==> src/rtl/alu_req_sequencer_pkg.sv <==
// alu_req_sequencer_pkg: opcodes, FSM states and default width shared by the ALU sequencer
package alu_req_sequencer_pkg;
   localparam int DATA_W_DEF = 8;
   localparam logic [2:0] OP_ADD = 3'b000;
   localparam logic [2:0] OP_OR  = 3'b001;
   localparam logic [2:0] OP_AND = 3'b010;
   localparam logic [2:0] OP_NOR = 3'b011;
   localparam logic [2:0] OP_SHL = 3'b100;
   localparam logic [2:0] OP_SHR = 3'b101;
   localparam logic [2:0] OP_SUB = 3'b110;
   localparam logic [2:0] OP_MUL = 3'b111;
   typedef enum logic [1:0] {S_IDLE, S_EXEC, S_MUL, S_RESP} state_t;
endpackage

==> src/rtl/alu_core8.sv <==
// alu_core8: combinational single-cycle ALU ops; MUL is handled by the sequencer and yields 0 here
module alu_core8
   import alu_req_sequencer_pkg::*;
#(
   parameter int W = DATA_W_DEF
) (
   input  logic [2:0]   op,
   input  logic [W-1:0] a,
   input  logic [W-1:0] b,
   output logic [W-1:0] y,
   output logic         flag
);
   logic [W:0] sum, dif;
   assign sum = {1'b0, a} + {1'b0, b};
   assign dif = {1'b0, a} - {1'b0, b};
   always_comb begin
      y = '0;
      flag = 1'b0;
      case (op)
         OP_ADD:  {flag, y} = sum;
         OP_OR:   y = a | b;
         OP_AND:  y = a & b;
         OP_NOR:  y = ~(a | b);
         OP_SHL:  y = a << b[2:0];
         OP_SHR:  y = a >> b[2:0];
         OP_SUB:  {flag, y} = dif;
         default: y = '0;
      endcase
   end
endmodule

==> src/rtl/alu_req_sequencer.sv <==
// alu_req_sequencer: round-robin shares one ALU between two requesters, with an iterative shift-add MUL
module alu_req_sequencer
   import alu_req_sequencer_pkg::*;
#(
   parameter int   DATA_W   = DATA_W_DEF,
   parameter int   MUL_ITER = 8,
   parameter logic RR_INIT  = 1'b1
) (
   input  logic              clk,
   input  logic              rst_n,
   input  logic              ena,
   input  logic              req0_valid,
   output logic              req0_ready,
   input  logic [2:0]        req0_op,
   input  logic [DATA_W-1:0] req0_a,
   input  logic [DATA_W-1:0] req0_b,
   input  logic              req1_valid,
   output logic              req1_ready,
   input  logic [2:0]        req1_op,
   input  logic [DATA_W-1:0] req1_a,
   input  logic [DATA_W-1:0] req1_b,
   output logic              rsp_valid,
   input  logic              rsp_ready,
   output logic              rsp_id,
   output logic [DATA_W-1:0] rsp_y,
   output logic              rsp_flag,
   output logic              busy
);
   state_t state;
   logic last_grant, grant, accept, id_q;
   logic [2:0] op_q, sel_op, cnt;
   logic [DATA_W-1:0] a_q, b_q, mplier, sel_a, sel_b, alu_y;
   logic alu_flag;
   logic [2*DATA_W-1:0] prod, prod_nx;
   // a tie goes to whoever did not win last; a lone requester always wins
   assign grant = (req0_valid & req1_valid) ? ~last_grant : req1_valid;
   assign req0_ready = rst_n & ena & (state == S_IDLE) & req0_valid & ~grant;
   assign req1_ready = rst_n & ena & (state == S_IDLE) & req1_valid & grant;
   assign accept = req0_ready | req1_ready;
   assign sel_op = grant ? req1_op : req0_op;
   assign sel_a = grant ? req1_a : req0_a;
   assign sel_b = grant ? req1_b : req0_b;
   assign busy = state != S_IDLE;
   assign prod_nx = prod + (mplier[0] ? ({{DATA_W{1'b0}}, a_q} << cnt) : '0);
   alu_core8 #(.W(DATA_W)) u_core (
      .op(op_q),
      .a(a_q),
      .b(b_q),
      .y(alu_y),
      .flag(alu_flag)
   );
   always_ff @(posedge clk or negedge rst_n) begin
      if (!rst_n) begin
         state <= S_IDLE;
         last_grant <= RR_INIT;
         id_q <= 1'b0;
         op_q <= '0;
         a_q <= '0;
         b_q <= '0;
         mplier <= '0;
         prod <= '0;
         cnt <= '0;
         rsp_valid <= 1'b0;
         rsp_id <= 1'b0;
         rsp_y <= '0;
         rsp_flag <= 1'b0;
      end else if (ena) begin
         case (state)
            S_IDLE: if (accept) begin
               op_q <= sel_op;
               a_q <= sel_a;
               b_q <= sel_b;
               mplier <= sel_b;
               prod <= '0;
               cnt <= '0;
               id_q <= grant;
               last_grant <= grant;
               if (sel_op == OP_MUL) state <= S_MUL;
               else state <= S_EXEC;
            end
            S_EXEC: begin
               rsp_y <= alu_y;
               rsp_flag <= alu_flag;
               rsp_id <= id_q;
               rsp_valid <= 1'b1;
               state <= S_RESP;
            end
            S_MUL: begin
               prod <= prod_nx;
               mplier <= mplier >> 1;
               cnt <= cnt + 3'd1;
               if (cnt == 3'(MUL_ITER - 1)) begin
                  rsp_y <= prod_nx[DATA_W-1:0];
                  rsp_flag <= |prod_nx[2*DATA_W-1:DATA_W];
                  rsp_id <= id_q;
                  rsp_valid <= 1'b1;
                  state <= S_RESP;
               end
            end
            default: if (rsp_ready) begin
               rsp_valid <= 1'b0;
               state <= S_IDLE;
            end
         endcase
      end
   end
endmodule

==> config.mk <==
export PLATFORM = asap7
export DESIGN_NAME = alu_req_sequencer
export DESIGN_NICKNAME = d
export VERILOG_FILES = /design/src/rtl/alu_req_sequencer_pkg.sv /design/src/rtl/alu_core8.sv /design/src/rtl/alu_req_sequencer.sv
export SDC_FILE = /design/constraint.sdc
export NUM_CORES = 1
export LEC_CHECK = 0
export ABC_AREA = 1
export BUFFER_PORTS_ARGS = -buffer_cell BUFx2_ASAP7_75t_R
export CELL_PAD_IN_SITES_DETAIL_PLACEMENT = 1
export CELL_PAD_IN_SITES_GLOBAL_PLACEMENT = 1
export CORE_MARGIN = 1.2
export CORE_UTILIZATION = 45
export CORNER = BC
export CTS_BUF_LIST = BUFx4_ASAP7_75t_R
export DETAILED_ROUTE_END_ITERATION = 10
export PLACE_DENSITY_LB_ADDON = 0.1
export SLEW_MARGIN = 20
export SYNTH_ARGS = -nofsm -noshare
export SYNTH_HDL_FRONTEND = slang
export SYNTH_HIERARCHICAL = 1
export SYNTH_MINIMUM_KEEP_SIZE = 0
export SYNTH_SLANG_ARGS = --single-unit
==> constraint.sdc <==
# times in ps, capacitances in fF
create_clock -name clk -period 1030 [get_ports clk]
set_input_delay 154.5 -clock clk [delete_from_list [all_inputs] [get_ports clk]]
set_output_delay 154.5 -clock clk [all_outputs]
set_load 5 [all_outputs]
==> asap7_excerpts/config.mk <==
# From asap7/config.mk (excerpt)
# The design's config.mk overrides what is set with ?=.
export DONT_USE_CELLS          = *x1p*_ASAP7* *xp*_ASAP7*
export DONT_USE_CELLS          += SDF* ICG*
export PLACE_DENSITY ?= 0.60
export MIN_ROUTING_LAYER       ?= M2
export MIN_CLK_ROUTING_LAYER   ?= M4
export MAX_ROUTING_LAYER       ?= M7
==> asap7_excerpts/tech.lef <==
# From asap7/lef/asap7_tech_1x_201209.lef (excerpt)
LAYER M1
  TYPE ROUTING ;
  DIRECTION VERTICAL ;
  PITCH 0.036 ;
  WIDTH 0.018 ;
END M1
LAYER M2
  TYPE ROUTING ;
  DIRECTION HORIZONTAL ;
  WIDTH 0.018 ;
  PITCH 0.045 0.036 ;
END M2
LAYER M3
  TYPE ROUTING ;
  DIRECTION VERTICAL ;
  PITCH 0.036 ;
  WIDTH 0.018 ;
END M3
LAYER M4
  TYPE ROUTING ;
  DIRECTION HORIZONTAL ;
  PITCH 0.048 ;
  WIDTH 0.024 ;
END M4
LAYER M5
  TYPE ROUTING ;
  DIRECTION VERTICAL ;
  PITCH 0.048 ;
  WIDTH 0.024 ;
END M5
LAYER M6
  TYPE ROUTING ;
  DIRECTION HORIZONTAL ;
  PITCH 0.064 ;
  WIDTH 0.032 ;
END M6
LAYER M7
  TYPE ROUTING ;
  DIRECTION VERTICAL ;
  PITCH 0.064 ;
  WIDTH 0.032 ;
  TYPE ROUTING ;
  DIRECTION VERTICAL ;
END M7
# From asap7/lef/asap7sc7p5t_28_R_1x_220121a.lef (excerpt)
SITE asap7sc7p5t
  CLASS CORE ;
  SIZE 0.054 BY 0.270 ;
END asap7sc7p5t
==> asap7_excerpts/setRC.tcl <==
# From asap7/setRC.tcl (excerpt)
# Resistance in kohm and capacitance in fF, per um of wire. Final timing uses extracted values instead.
set_layer_rc -layer M2 -resistance 4.62311E-02 -capacitance 1.84542E-01
set_layer_rc -layer M3 -resistance 3.63251E-02 -capacitance 1.53955E-01
set_layer_rc -layer M4 -resistance 2.03083E-02 -capacitance 1.89434E-01
set_layer_rc -layer M5 -resistance 1.93005E-02 -capacitance 1.71593E-01
set_layer_rc -layer M6 -resistance 1.18619E-02 -capacitance 1.76146E-01
set_layer_rc -layer M7 -resistance 1.25311E-02 -capacitance 1.47030E-01
set_wire_rc -signal -resistance 3.23151E-02 -capacitance 1.73323E-01
set_wire_rc -clock -resistance 5.13971E-02 -capacitance 1.44549E-01
==> asap7_excerpts/cells.lib <==
/* Parts of the Liberty data used for synthesis and timing (excerpt, values as in the source). It
   holds, for a selection of cell families, the type with the most instances after synthesis of the
   first run. It also covers part of the worst setup path after synthesis of the first run. Delay
   tables are given for some arcs of that path. Units and nominal conditions, the same in each file,
   are given once. Everything else is left out. */
/* asap7/lib/NLDM/asap7sc7p5t_AO_RVT_FF_nldm_211120.lib.gz */
library (asap7sc7p5t_AO_RVT_FF_nldm_211120) {
  delay_model : table_lookup;
  capacitive_load_unit (1,ff);
  leakage_power_unit : "1pW";
  time_unit : "1ps";
  voltage_unit : "1V";
  nom_temperature : 0;
  nom_voltage : 0.77;
  operating_conditions (PVT_0P77V_0C) {
    process : 1;
    temperature : 0;
    voltage : 0.77;
  }
  cell (AO21x1_ASAP7_75t_R) {
    area : 0.08748;
    leakage_power () {
      value : 82.0151;
    }
    pin (Y) {
      direction : output;
      function : "(A1 * A2) + (B)";
    }
    pin (A1) {
      direction : input;
      capacitance : 0.620008;
    }
    pin (A2) {
      direction : input;
      capacitance : 0.634173;
    }
    pin (B) {
      direction : input;
      capacitance : 0.634463;
    }
  }
}
/* asap7/lib/NLDM/asap7sc7p5t_INVBUF_RVT_FF_nldm_220122.lib.gz */
library (asap7sc7p5t_INVBUF_RVT_FF_nldm_211120) {
  lu_table_template (delay_template_7x7_x1) {
    variable_1 : input_net_transition;
    variable_2 : total_output_net_capacitance;
  }
  cell (BUFx2_ASAP7_75t_R) {
    area : 0.0729;
    pin (Y) {
      direction : output;
      function : "A";
      timing () {
        related_pin : "A";
        timing_sense : positive_unate;
        timing_type : combinational;
        cell_rise (delay_template_7x7_x1) {
          index_1 ("5, 10, 20, 40, 80, 160, 320");
          index_2 ("1.44, 2.88, 5.76, 11.52, 23.04, 46.08, 92.16");
          values ( \
            "12.833, 15.1458, 19.2469, 27.0069, 42.2618, 72.6543, 133.354", \
            "14.375, 16.6819, 20.7855, 28.5441, 43.7948, 74.1835, 134.892", \
            "17.1077, 19.4002, 23.4934, 31.2509, 46.5124, 76.8973, 137.61", \
            "20.8177, 23.184, 27.2907, 35.1222, 50.3904, 80.7705, 141.482", \
            "25.6039, 28.1015, 32.3042, 40.0777, 55.4388, 85.8452, 146.558", \
            "31.6728, 34.398, 38.8072, 46.5747, 61.8341, 92.0182, 152.527", \
            "38.4882, 41.6179, 46.4592, 54.3858, 69.8277, 100.137, 160.306" \
          );
        }
      }
    }
    pin (A) {
      direction : input;
      capacitance : 0.577042;
    }
  }
  cell (INVx1_ASAP7_75t_R) {
    area : 0.04374;
    leakage_power () {
      value : 32.6162;
    }
    pin (Y) {
      direction : output;
      function : "!A";
      timing () {
        related_pin : "A";
        timing_sense : negative_unate;
        timing_type : combinational;
        cell_fall (delay_template_7x7_x1) {
          index_1 ("5, 10, 20, 40, 80, 160, 320");
          index_2 ("0.72, 1.44, 2.88, 5.76, 11.52, 23.04, 46.08");
          values ( \
            "4.69356, 6.37879, 9.72935, 16.3992, 29.7051, 56.2699, 109.458", \
            "5.91043, 7.93671, 11.3697, 17.9746, 31.2557, 57.8164, 110.967", \
            "7.4414, 10.1602, 14.3589, 21.2492, 34.4354, 61.0358, 114.182", \
            "9.35102, 13.0167, 18.6943, 27.2499, 40.9069, 67.4718, 120.526", \
            "11.6061, 16.525, 24.021, 35.6269, 53.035, 80.1167, 133.667", \
            "14.0438, 20.6049, 30.6629, 45.8437, 69.4384, 104.651, 159.314", \
            "15.9662, 24.7547, 38.2493, 58.9832, 90.5531, 137.12, 207.424" \
          );
        }
      }
    }
    pin (A) {
      direction : input;
      capacitance : 0.683716;
    }
  }
}
/* asap7/lib/NLDM/asap7sc7p5t_OA_RVT_FF_nldm_211120.lib.gz */
library (asap7sc7p5t_OA_RVT_FF_nldm_211120) {
  cell (OAI21x1_ASAP7_75t_R) {
    area : 0.11664;
    leakage_power () {
      value : 91.5746;
    }
    pin (Y) {
      direction : output;
      function : "(!A1 * !A2) + (!B)";
    }
    pin (A1) {
      direction : input;
      capacitance : 1.23921;
    }
    pin (A2) {
      direction : input;
      capacitance : 1.07892;
    }
    pin (B) {
      direction : input;
      capacitance : 1.37889;
    }
  }
}
/* asap7/lib/NLDM/asap7sc7p5t_SIMPLE_RVT_FF_nldm_211120.lib.gz */
library (asap7sc7p5t_SIMPLE_RVT_FF_nldm_250407) {
  lu_table_template (delay_template_7x7) {
    variable_1 : input_net_transition;
    variable_2 : total_output_net_capacitance;
  }
  cell (AND2x2_ASAP7_75t_R) {
    area : 0.08748;
    pin (Y) {
      direction : output;
      function : "(A * B)";
      timing () {
        related_pin : "B";
        timing_sense : positive_unate;
        timing_type : combinational;
        cell_rise (delay_template_7x7) {
          index_1 ("5, 10, 20, 40, 80, 160, 320");
          index_2 ("1.44, 2.88, 5.76, 11.52, 23.04, 46.08, 92.16");
          values ( \
            "14.5526, 17.064, 21.3821, 29.3052, 44.6323, 75.0805, 135.871", \
            "16.0074, 18.5079, 22.8394, 30.7643, 46.0984, 76.553, 137.348", \
            "18.674, 21.1732, 25.5252, 33.439, 48.7714, 79.2408, 140.036", \
            "22.2, 24.7497, 29.1523, 37.1895, 52.5519, 83.0027, 143.811", \
            "26.787, 29.3834, 33.8191, 41.8233, 57.2419, 87.7866, 148.593", \
            "32.2677, 35.0826, 39.6322, 47.6557, 62.9111, 93.4601, 154.605", \
            "38.3376, 41.5458, 46.4652, 54.6509, 69.957, 100.328, 161.188" \
          );
        }
      }
    }
    pin (A) {
      direction : input;
      capacitance : 0.565527;
    }
    pin (B) {
      direction : input;
      capacitance : 0.577011;
    }
  }
  cell (NAND2x1_ASAP7_75t_R) {
    area : 0.08748;
    cell_leakage_power : 73.0228;
    leakage_power () {
      value : 73.0228;
    }
    pin (Y) {
      direction : output;
      function : "(!A) + (!B)";
    }
    pin (A) {
      direction : input;
      capacitance : 1.07898;
    }
    pin (B) {
      direction : input;
      capacitance : 1.08055;
    }
  }
  cell (NOR2x1_ASAP7_75t_R) {
    area : 0.08748;
    cell_leakage_power : 45.8729;
    leakage_power () {
      value : 45.8729;
    }
    pin (Y) {
      direction : output;
      function : "(!A * !B)";
    }
    pin (A) {
      direction : input;
      capacitance : 1.08944;
    }
    pin (B) {
      direction : input;
      capacitance : 1.10419;
    }
  }
}
======== Cells and area after synthesis of the first run, for the excerpt's cell types ========
cells by type
  cell                           count  area (um^2)
  INVx1                          125    5.468
  NAND2x1                        120    10.498
  NOR2x1                         114    9.973
  OAI21x1                        89     10.381
  AO21x1                         89     7.786
  AND2x2                         34     2.974
  BUFx2                          17     1.239
  types not in the excerpt (35)  353    58.903
  total                          941    107.221

======== Slew, load and delay along the worst setup path after synthesis of the first run ========
Ideal clock, no wire load.
start of the path
  path type ............................... input-to-output
  input arrival ........................... 154.5 ps
arc by arc
  cell    arc      edge in and out  input transition (ps)  output load (fF)  cell delay (ps)
  INVx1   A to Y   rise to fall     0.0                    0.62              3.3
  OA21x2  A1 to Y  fall to fall     3.6                    1.92              17.5
  INVx1   A to Y   fall to rise     9.4                    1.15              7.7
  BUFx2   A to Y   rise to rise     9.7                    6.26              21.4
  AND2x2  B to Y   rise to rise     21.4                   5.00              24.6
end of the path
  arrival ................................. 229.0 ps
  data required time ...................... 875.5 ps
  setup slack ............................. 646.5 ps

==> run metrics, run 1 <==
mapped cell area 107.2 sq um; Critical R2R Launch cnt[1]; # IOs 58; Compound-Gate Fraction of Synth Area 31.86%; status complete, no violations; CTS tree done; HP Start rsp_y[3]; Final #Nets 1081; worst slew pin tran around 200 ps; worst clock skew 3.164 ps; Internal Power 0.4185 mW; clock sink count a little over 60; RSZ-0062 raised after global routing no; Critical Setup Path Class primary input to flip-flop; first-pass GRT wire length 4.084 mm; clock share of power 6.6%; post-DR vias/cell 7.096; vias in the first global route approximately 7500; Slew Limit Fails 0; layout overhead on the synthesized area 7.248%; Synth cell types 42; count leader, synth INVx1; ANT nets after route 0; dpl hpwl 2.132 mm; routed wl M3 1.227 mm; max cap viols 0; xor/xnor cell area share of the yosys netlist 3.182%; sequential fraction of design power 17.5%; routability cong. 0.5757; remaining global-route overflow 0; proportion of layout cells with a drive suffix above 1 19.94%; Post-synth ARST share 100.0%; Skew-Pair Late Insertion Delay 48 ps; DRC 0; Finished Layout Cells 1150; Critical Path Fanout Max 25; Final Hold Vio Count 0; worst ir drop on vdd 1878 uV; Die Y 17.84 microns; Sw Share 56.98%; Synth area leader DFFASRHQNx1; Max H-tree Level 3; setup bufs post-CTS 0; Worst EP arrival 521 ps; top cells by area, synth DFFASRHQNx1, NAND2x1, OAI21x1, AOI21x1, NOR2x1; Worst slew margin 37.81%; Routed M4 length 221 microns; # diodes 0; post-synthesis sequential area ratio between 20% and 30%; TritonCTS buffer count 9; Std-Cell Rows 56; Simple-Gate Fraction of Synth Area 32.58%; gr usage total 10.05%; Syn Inst Count 941; list of most frequent post-synthesis cells INVx1, NAND2x1, NOR2x1, AO21x1, OAI21x1; fmax 2091 MHz; Switch Pwr 0.5544 mW; Worst Setup End Kind flip-flop; Synth warnings 33; die area 318.1 sq um; main combinational cell family by area after synthesis simple AND/OR/NAND/NOR gates; post-cts resize count 0; crit path launch req0_valid; Syn Area/Cell 0.1139 sq um; Core Area about 230 sq um; Final period util 46.44%; 1st-iter DRT viols 92; Hold-fix buffers, CTS 0; Initial Utilization 46.08%; cell count after placement around 1100; Power Total 0.9730 mW; Pre-antenna DRT Iters 4; Worst-path clk slew 17 ps; CTS root buf BUFx4; Die W 17.84 microns; Setup Viol. Count Final 0; synthesis-stage register bit count 61; CP max stage delay 86 ps; routed wire length per instance 2.267 microns; Pleak 63.33 nW; Tightest Hold Check Type flip-flop to flip-flop; Crit path required time approximately 1100 ps; post-synthesis adder-cell area fraction 0.7615%; clock buffer depth 2; Most used DFF post-synth DFFASRHQNx1; Worst setup SP type primary input; Synth top area share between 20% and 30%; DR vias roughly 8200; worst-path cell with the longest stage delay AND3x1; TNS Setup 0 ps; M2 wire length between 1 and 1.5 mm; Gate power share 75.9%; Final min period 478.3 ps; final WL 2.607 mm; PwrDens 8461 mW/mm^2; largest net degree at the start of global routing 57; # port buffers 57; worst path cell trace BUFx2 > INVx1 > OA21x2 > AND4x1 > NOR2x1 > NAND2x1 > AND3x1 > INVx2 > AO21x1 > AO32x1
[sequential cells by signal, summed over array words and instances (netlist names)]
| signal | flops |
|---|---|
| rsp_flag | 1 |
| mplier | 8 |
| state | 2 |
| b_q | 8 |
| a_q | 8 |
| rsp_valid | 1 |
| prod | 16 |
| cnt | 3 |
| last_grant | 1 |
| op_q | 3 |
| rsp_id | 1 |
| rsp_y | 8 |
| id_q | 1 |
[cell families (layout without fill, tap and decap cells)]
family	count (synthesis)	count (layout)
AND/OR/NAND/NOR	358	358
other	1	61
flip-flops	61	61
XOR/XNOR	21	21
adder cells (fa/ha/maj)	4	4
buffers and inverters	183	220
AO/OA/AOI/OAI	313	313
[worst paths after layout]
check | end | slack, ps | depth (start not counted)
max | cnt[1] | 552 | 10
min | rsp_y[3] | 40 | 1
max reg2reg | rsp_flag | 576 | 14
min reg2reg | rsp_y[3] | 40 | 1
max in group asynchronous | prod[5] | 836 | 2
min in group asynchronous | prod[11] | 102 | 1
[critical path: cells and delay by family]
family | cells | cell delay [ps]
AOI/OAI and AO/OA | 3 | 87
buffers and inverters | 3 | 74
and+or+nand+nor | 4 | 198
[cell type report]
type,count,area (sq um)
Clock buffer,9,0.9185
Clock inverter,7,0.5832
Fill cell,1770,117.7
Inverter,146,6.867
Multi-Input combinational cell,696,73.32
Sequential cell,61,23.12
Tap cell,112,3.266
Tie cell,61,2.668
Timing Repair Buffer,58,4.243
[metrics by stage]
| stage | util [%] | setup WS [ps] | hold slack, ps | area [sq um] |
|---|---|---|---|---|
| finish | 49.42 | 551.7 | 39.80 | 115.0 |
| CTS | 49.42 | 553.4 | 39.85 | 115.0 |
| floorplan | - | 646.5 | 37.95 | 109.8 |
| global placement | 48.77 | 508.1 | 39.68 | 113.5 |
| global route | 49.42 | 540.4 | 41.73 | 115.0 |
| detailed placement | 48.77 | 502.0 | 39.46 | 113.5 |
[layer usage]
| metal | vias up | global-route usage, % | part of all wire (%) |
|---|---|---|---|
| M1 | 3166 | - | - |
| M2 | 4634 | 25.83 | 44 |
| M3 | 334 | 19.33 | 47 |
| M4 | 26 | 2.573 | 8.5 |
| M5 | 0 | 1.231 | 0.88 |
| M6 | 0 | 0 | 0 |
| M7 | - | 0 | 0 |
[power by group through the flow]
stage / logic (mW) / clock network, mW / registers [mW]
after floorplan: 0.685 / 0 / 0.157
after global placement: 0.737 / 0 / 0.172
after detailed placement: 0.740 / 0 / 0.172
after CTS: 0.741 / 0.0651 / 0.170
after global routing: 0.776 / 0.0680 / 0.172
final: 0.739 / 0.0644 / 0.170
[layout by cell type (no fill, tap or decap), types with 3 or more instances in the layout]
cell and instances:
AND2x2 34, AND3x1 16, AND4x1 3, AO21x1 89
AO22x1 3, AO32x1 5, AOI21x1 86, AOI22x1 7
BUFx2 57, BUFx4 9, DFFASRHQNx1 61, FAx1 4
INVx1 125, INVx2 18, INVx3 4, INVx5 4
NAND2x1 120, NAND2x2 7, NAND3x1 34, NOR2x1 114
NOR3x1 5, OA211x2 11, OA21x2 16, OAI21x1 89
OAI22x1 4, OR2x2 19, TIEHIx1 61, XOR2x2 16
No activity file was read; power rests on OpenSTA's default activity.
==> inputs of run 2 (changes only) <==
- ABC_AREA: 1 -> 0
- clock period: 1030 -> 400 ps (I/O delays scaled with it)
==> run 2 against run 1 <==
  * Total power rose to 2.8 times the previous value
  * Area after synthesis is 7.2% lower
  * Clock skew down 0.23 ps
  * Final cell count fell by 11%
  * Wire length down 2.7%
  * Sequential power grew to 2.8 times the previous value
  * Clock power up 140%
  * Utilization up 0.49 points
  * Via count decreased by 2.1%
  * Combinational power grew to 2.8 times the previous value
  * Count of clock-buffer cells in the layout grew 1
  * Critical path depth grew 5
  * Critical path type is now flip-flop to flip-flop
==> run metrics, run 2 <==
status complete, no violations; Worst-path clk slew 17 ps (about the same); TNS Setup 0 ps (unchanged); TritonCTS buffer count 9 (unchanged); Critical Setup Path Class flip-flop to flip-flop; mapped cell area 99.54 sq um (-7.2%); Worst setup SP type flip-flop; list of most frequent post-synthesis cells INVx1, AO21x1, AND2x2, DFFASRHQNx1, NAND2x1; Most used DFF post-synth DFFASRHQNx1; first-pass GRT wire length 4.010 mm (-1.8%); Worst Setup End Kind flip-flop; worst clock skew 2.937 ps (-0.2272 ps); gr usage total 10.28% (+0.23 points); Synth warnings 33 (unchanged); Slew Limit Fails 0 (unchanged); setup bufs post-CTS 0 (unchanged); Final #Nets 959 (-11%); vias in the first global route 7516 (+0.37%); post-synthesis sequential area ratio 23.23% (+1.7 points); Post-DP Area 106.3 sq um (-6.4%); CTS root buf BUFx4; Layout Utilization 49.91% (+0.49 points); remaining global-route overflow 0 (unchanged); # diodes 0 (unchanged); layout overhead on the synthesized area 8.159%; worst ir drop on vdd 4392 uV (+130%); Hold-fix buffers, CTS 0 (unchanged); Synth area leader DFFASRHQNx1; Synth top area share 23.23% (+1.7 points); most common cell after layout, fill and taps aside INVx1; commonest non-fill, non-tap cells in the layout INVx1, AO21x1, AND2x2, DFFASRHQNx1, TIEHIx1; Pleak 62.71 nW (-0.99%); # port buffers 57 (unchanged); Final min period 384.4 ps; Setup Viol. Count Final 0 (unchanged); Die Y 17.27 microns (-3.2%); count leader, synth INVx1; Die W 17.27 microns (-3.2%); worst setup margin 15.61 ps (-536.1 ps); Finished Layout Cells 1023 (-11%); Pre-antenna DRT Iters 4 (unchanged); cell count after placement 1008 (-11%); max cap viols 0 (unchanged); Initial Utilization 46.14% (+0.063 points); DP Worst Slack 20.49 ps (-481.5 ps); post-cts resize count 0 (unchanged); Worst slew margin 49.39% (+12 points); Final Hold Vio Count 0 (unchanged); Worst EP arrival 428 ps (-93 ps); post-DR vias/cell 7.808 (+10%); Final period util a little over nine tenths; # IOs 58 (unchanged); 1st-iter DRT viols 301 (+230%); Skew-Pair Late Insertion Delay 46 ps (-2 ps); dpl hpwl 2.060 mm (-3.4%); ANT nets after route 0 (unchanged); worst slew pin tran 161.9 ps (-37.05 ps); Core Area 215.7 sq um (-7.3%); die area 298.3 sq um (-6.2%); proportion of layout cells with a drive suffix above 1 39.02% (+19 points); RSZ-0062 raised after global routing no; Syn Inst Count 820 (-13%); Critical Path Fanout Max 7 (-72%); CTS tree done; Syn Area/Cell 0.1214 sq um (+6.5%); DRC 0 (unchanged); Std-Cell Rows 54 (-3.6%); top cells by area, synth DFFASRHQNx1, AO21x1, OA211x2, AND2x2, NAND2x1; DR vias 7988 (-2.1%); clock sink count 61 (unchanged); final non-filler cell area 107.7 sq um (-6.4%); synthesis-stage register bit count 61 (unchanged); routed wire length per instance 2.480 microns (+9.4%); clock buffer depth 2 (unchanged); Crit path required time 443 ps (-629 ps); Tightest Hold Check Type primary input to async pin; Synth cell types 51 (+21%); Post-synth ARST share 100.0% (unchanged); Hold Worst Slack 19.96 ps (-19.84 ps); Max H-tree Level 3 (unchanged); largest net degree at the start of global routing 46 (-19%); Largest Register prod; PwrDens 25050 mW/mm^2 (+200%); Power Total 2.697 mW (+180%); fmax 2601 MHz; number of flip-flops in the largest register 16 (unchanged); routability cong. 0.5895 (+2.4%); final WL 2.537 mm (-2.7%)
[run 2: power by group]
part / internal, mW / switching, mW / total, mW
Combinational: 0.964 / 1.10 / 2.07
Clock: 0.0654 / 0.0898 / 0.155
Sequential: 0.371 / 0.104 / 0.475
[run 2: worst paths after layout]
check / startpoint / to / slack (ps) / cells after the start
hold reg to reg: op_q[2] / op_q[2] / 40 / 1
max in group asynchronous: rst_n / last_grant / 280 / 2
setup / recovery: mplier[0] / rsp_flag / 16 / 15
min in group clk: ena / cnt[2] / 36 / 2
setup reg to reg: mplier[0] / rsp_flag / 16 / 15
hold / removal: rst_n / rsp_y[3] / 20 / 1
[run 2: per-layer routing]
metal	GRT usage [%]	wire length, microns
M6	0	0
M7	0	0
M5	1.667	35
M4	2.103	219
M2	25.30	1038
M3	20.77	1243
[run 2: cells by family (layout without fill, tap and decap cells)]
logic type | Yosys count | count (layout) | share of synthesized area (%)
compound gates | 295 | 295 | 35.20
simple gates | 252 | 252 | 23.26
buf+inv | 153 | 188 | 9.228
flops | 61 | 61 | 23.23
xor+xnor | 37 | 37 | 5.976
fa+ha+maj | 21 | 21 | 3.061
other cells | 1 | 61 | 0.04394
[run 2: area by class of cell]
cell class,count,area (sq um)
Multi-Input combinational cell,605,67.18
Clock buffer,10,1.021
Timing Repair Buffer,76,5.817
Tap cell,108,3.149
Fill cell,1555,108.1
Tie cell,61,2.668
Clock inverter,5,0.3645
Inverter,97,4.330
Sequential cell,61,23.12
[run 2: worst max-delay path: stages, from the launching register on]
cell,delay [ps]
DFFASRHQNx1,44
INVx1,16
BUFx3,19
AND2x2,23
NAND2x1,12
FAx1,31
INVx1,20
OR3x1,23
AO221x1,21
OA211x2,26
AO221x1,26
NAND2x1,23
OAI22x1,11
OR5x1,36
OR5x1,31
OA21x2,17
==> inputs of run 3 (changes only) <==
- SYNTH_HIERARCHICAL: 1 -> default
- SYNTH_MINIMUM_KEEP_SIZE: 0 -> default
==> run 3 against run 2 <==
  * First-iteration DRC count fell by 41%
  * Clock skew grew 1.6 ps
  * Count of clock-buffer cells in the layout decreased by 1
  * Die area decreased by 5.4%
  * Area after synthesis fell by 6.3%
  * Sequential power increased by 7.2%
  * Clock power grew 8%
  * Global-route usage up 0.44 points
  * Non-clock buffer count rose by 14
  * Combinational power shrank 7%
  * Hold slack got worse by 5.9 ps
  * Largest power group unchanged
==> run metrics, run 3 <==
dpl hpwl 1.987 mm (-3.5%); max cap viols 0 (unchanged); FF-to-FF path depth 18 (+3); remaining global-route overflow 0 (unchanged); fmax 2661 MHz (+2.3%); top layer in use M5; top cells by area, synth DFFASRHQNx1, AO21x1, OA211x2, NAND2x1, OA21x2; Synth cell types 49 (-3.9%); gr usage total 10.72% (+0.44 points); Worst-path clk slew 19 ps (+2 ps); proportion of layout cells with a drive suffix above 1 37.64% (-1.4 points); clock buffer depth 2 (unchanged); count leader, synth AO21x1; Std-Cell Rows 52 (-3.7%); Worst Setup End Kind flip-flop; Skew-Pair Late Insertion Delay 49 ps (+3 ps); die area 282.1 sq um (-5.4%); Switch Pwr 1.256 mW (-3.1%); routability cong. 0.6135 (+4.1%); Post-synth ARST share 100.0% (unchanged); 1st-iter DRT viols 179 (-41%); Syn Area/Cell 0.1227 sq um (+1.1%); Crit path required time 441 ps (-2 ps); Final Hold Vio Count 0 (unchanged); Setup Viol. Count Final 0 (unchanged); Final #Nets 923 (-3.8%); # port buffers 57 (unchanged); Synth area leader DFFASRHQNx1; Worst setup SP type flip-flop; cell count after placement 961 (-4.7%); commonest non-fill, non-tap cells in the layout AO21x1, INVx1, DFFASRHQNx1, TIEHIx1, BUFx2; ANT nets after route 0 (unchanged); first-pass GRT wire length 3.872 mm (-3.4%); Bufs and invs on worst path 5 (+2); crit-path leading delay family adder cells; mapped cell area 93.25 sq um (-6.3%); Synth top area share 24.80% (+1.6 points); CTS tree done; Final period util 93.95% (-2.1 points); worst clock skew 4.548 ps (+1.611 ps); post-synthesis sequential area ratio 24.80% (+1.6 points); DP Worst Slack 15.34 ps (-5.150 ps); # IOs 58 (unchanged); Die W 16.80 microns (-2.8%); CP max stage delay 65 ps (+21 ps); vias in the first global route 7325 (-2.5%); Critical Path Fanout Max 10 (+3); worst path cell trace INVx5 > FAx1 > INVx1 > FAx1 > INVx1 > FAx1 > INVx1 > FAx1 > INVx1 > FAx1 > FAx1 > AND3x1 > AO21x1 > AO21x1 > AO221x1 > AO21x1 > AOI21x1 > AOI22x1; worst setup margin 24.19 ps (+8.585 ps); PwrDens 25190 mW/mm^2 (+0.54%); # diodes 0 (unchanged); Critical Path Most Common Cell FAx1; routed wire length per instance 2.560 microns (+3.2%); worst-path cell with the longest stage delay DFFASRHQNx1; clock sink count 61 (unchanged); Most used DFF post-synth DFFASRHQNx1; M2 wire length 941 microns (-9.3%); TritonCTS buffer count 9 (unchanged); clock share of power 6.4% (+0.6 points); worst ir drop on vdd 4542 uV (+3.4%); RSZ-0062 raised after global routing no; DRC 0 (unchanged); CTS root buf BUFx4; Max H-tree Level 3 (unchanged); Core Area 200.9 sq um (-6.9%); routed wl M3 1.357 mm (+9.2%); synthesis-stage register bit count 61 (unchanged); Worst slew margin 49.04% (-0.35 points); Pleak 60.32 nW (-3.8%); Finished Layout Cells 978 (-4.4%); layout overhead on the synthesized area 10.65%; Syn Inst Count 760 (-7.3%); Critical Setup Path Class flip-flop to flip-flop; sequential fraction of design power 19.6% (+2.0 points); Routed M4 length 173 microns (-21%); number of flip-flops in the largest register 16 (unchanged); Worst EP arrival 417 ps (-11 ps); Final min period 375.8 ps (-8.585 ps); Stages on worst setup path 18 (+3); post-DR vias/cell 7.843 (+0.44%); largest net degree at the start of global routing 51 (+11%); Largest Register prod; Layout Utilization 51.36% (+1.5 points); Slew Limit Fails 0 (unchanged); status complete, no violations; Internal Power 1.343 mW (-4.1%); DR vias 7670 (-4.0%); Tightest Hold Check Type primary input to async pin; TNS Setup 0 ps (unchanged); Sw Share 48.34% (+0.27 points); final WL 2.504 mm (-1.3%); Initial Utilization 46.42% (+0.27 points); Die Y 16.80 microns (-2.8%); Hold Worst Slack 14.04 ps (-5.923 ps); list of most frequent post-synthesis cells AO21x1, INVx1, DFFASRHQNx1, NAND2x1, OA211x2; worst slew pin tran 163.1 ps (+1.128 ps); most common cell after layout, fill and taps aside AO21x1; post-cts resize count 0 (unchanged); Synth warnings 1 (-97%); Pre-antenna DRT Iters 4 (unchanged); Gate power share 74.0% (-2.6 points)
==> run 3: cell count changes after synthesis, moves of 7 or more <==
cell | before | now
AND3x1 | 27 | 41
OR2x2 | 32 | 20
AO221x1 | 26 | 12
INVx1 | 91 | 79
OA21x2 | 33 | 44
AND2x2 | 62 | 42
XNOR2x2 | 27 | 20
==> run 3: kinds of logic (layout without fill, tap and decap cells) <==
group                    after synthesis  after routing  share of synthesized area [%]
AO/OA/AOI/OAI                        283            283                          35.46
other                                  1             61                        0.04690
flip-flops                            61             61                          24.80
XOR/XNOR                              25             25                          4.300
buffers and inverters                139            193                          9.225
AND/OR/NAND/NOR                      228            228                          22.15
adder cells (fa/ha/maj)               23             23                          4.018
==> run 3: final cells by class <==
type	instances	area, sq um
fill	1491	97.73
inverter	87	4.068
clock buffer	9	0.9185
tie	61	2.668
sequential	61	23.12
timing repair buffer	90	7.100
tap	104	3.033
clock inverter	7	0.7873
multi-input combinational	559	61.48
==> run 3: worst paths after layout <==
kind                       startpoint          to  slack [ps]
setup / recovery               a_q[1]    rsp_y[6]          24
hold / removal                  rst_n    prod[14]          14
setup reg to reg               a_q[1]    rsp_y[6]          24
hold reg to reg             rsp_valid   rsp_valid          39
max in group asynchronous       rst_n  last_grant         288
min in group clk                  ena    state[1]          33
==> run 3: power by group through the flow <==
stage	Combinational, mW	Clock [mW]	Sequential (mW)
global placement	1.89	0	0.513
finish	1.92	0.167	0.509
CTS	1.91	0.169	0.509
global route	1.99	0.176	0.519
detailed placement	1.91	0	0.516
floorplan	1.73	0	0.455
==> run 3: what timing repair did <==
| item | in CTS | in global routing |
|---|---|---|
| hold buffers | 0 | 0 |
| setup endpoints to repair | 0 | 1 |
| setup buffers | 0 | 1 |
==> run 3: routing by layer <==
layer	GRT usage (%)	vias up
M1	-	2840
M2	23.34	4425
M3	24.28	370
M4	2.190	35
M5	1.552	0
M6	0	0
M7	0	-
==> run 3: per-stage QoR <==
step | instance area (sq um) | total power, mW
2_1_floorplan | 95.88 | 2.188
3_3_place_gp | 101.3 | 2.402
3_5_place_dp | 101.3 | 2.422
4_1_cts | 103.0 | 2.591
5_1_grt | 103.2 | 2.687
6_report | 103.2 | 2.599
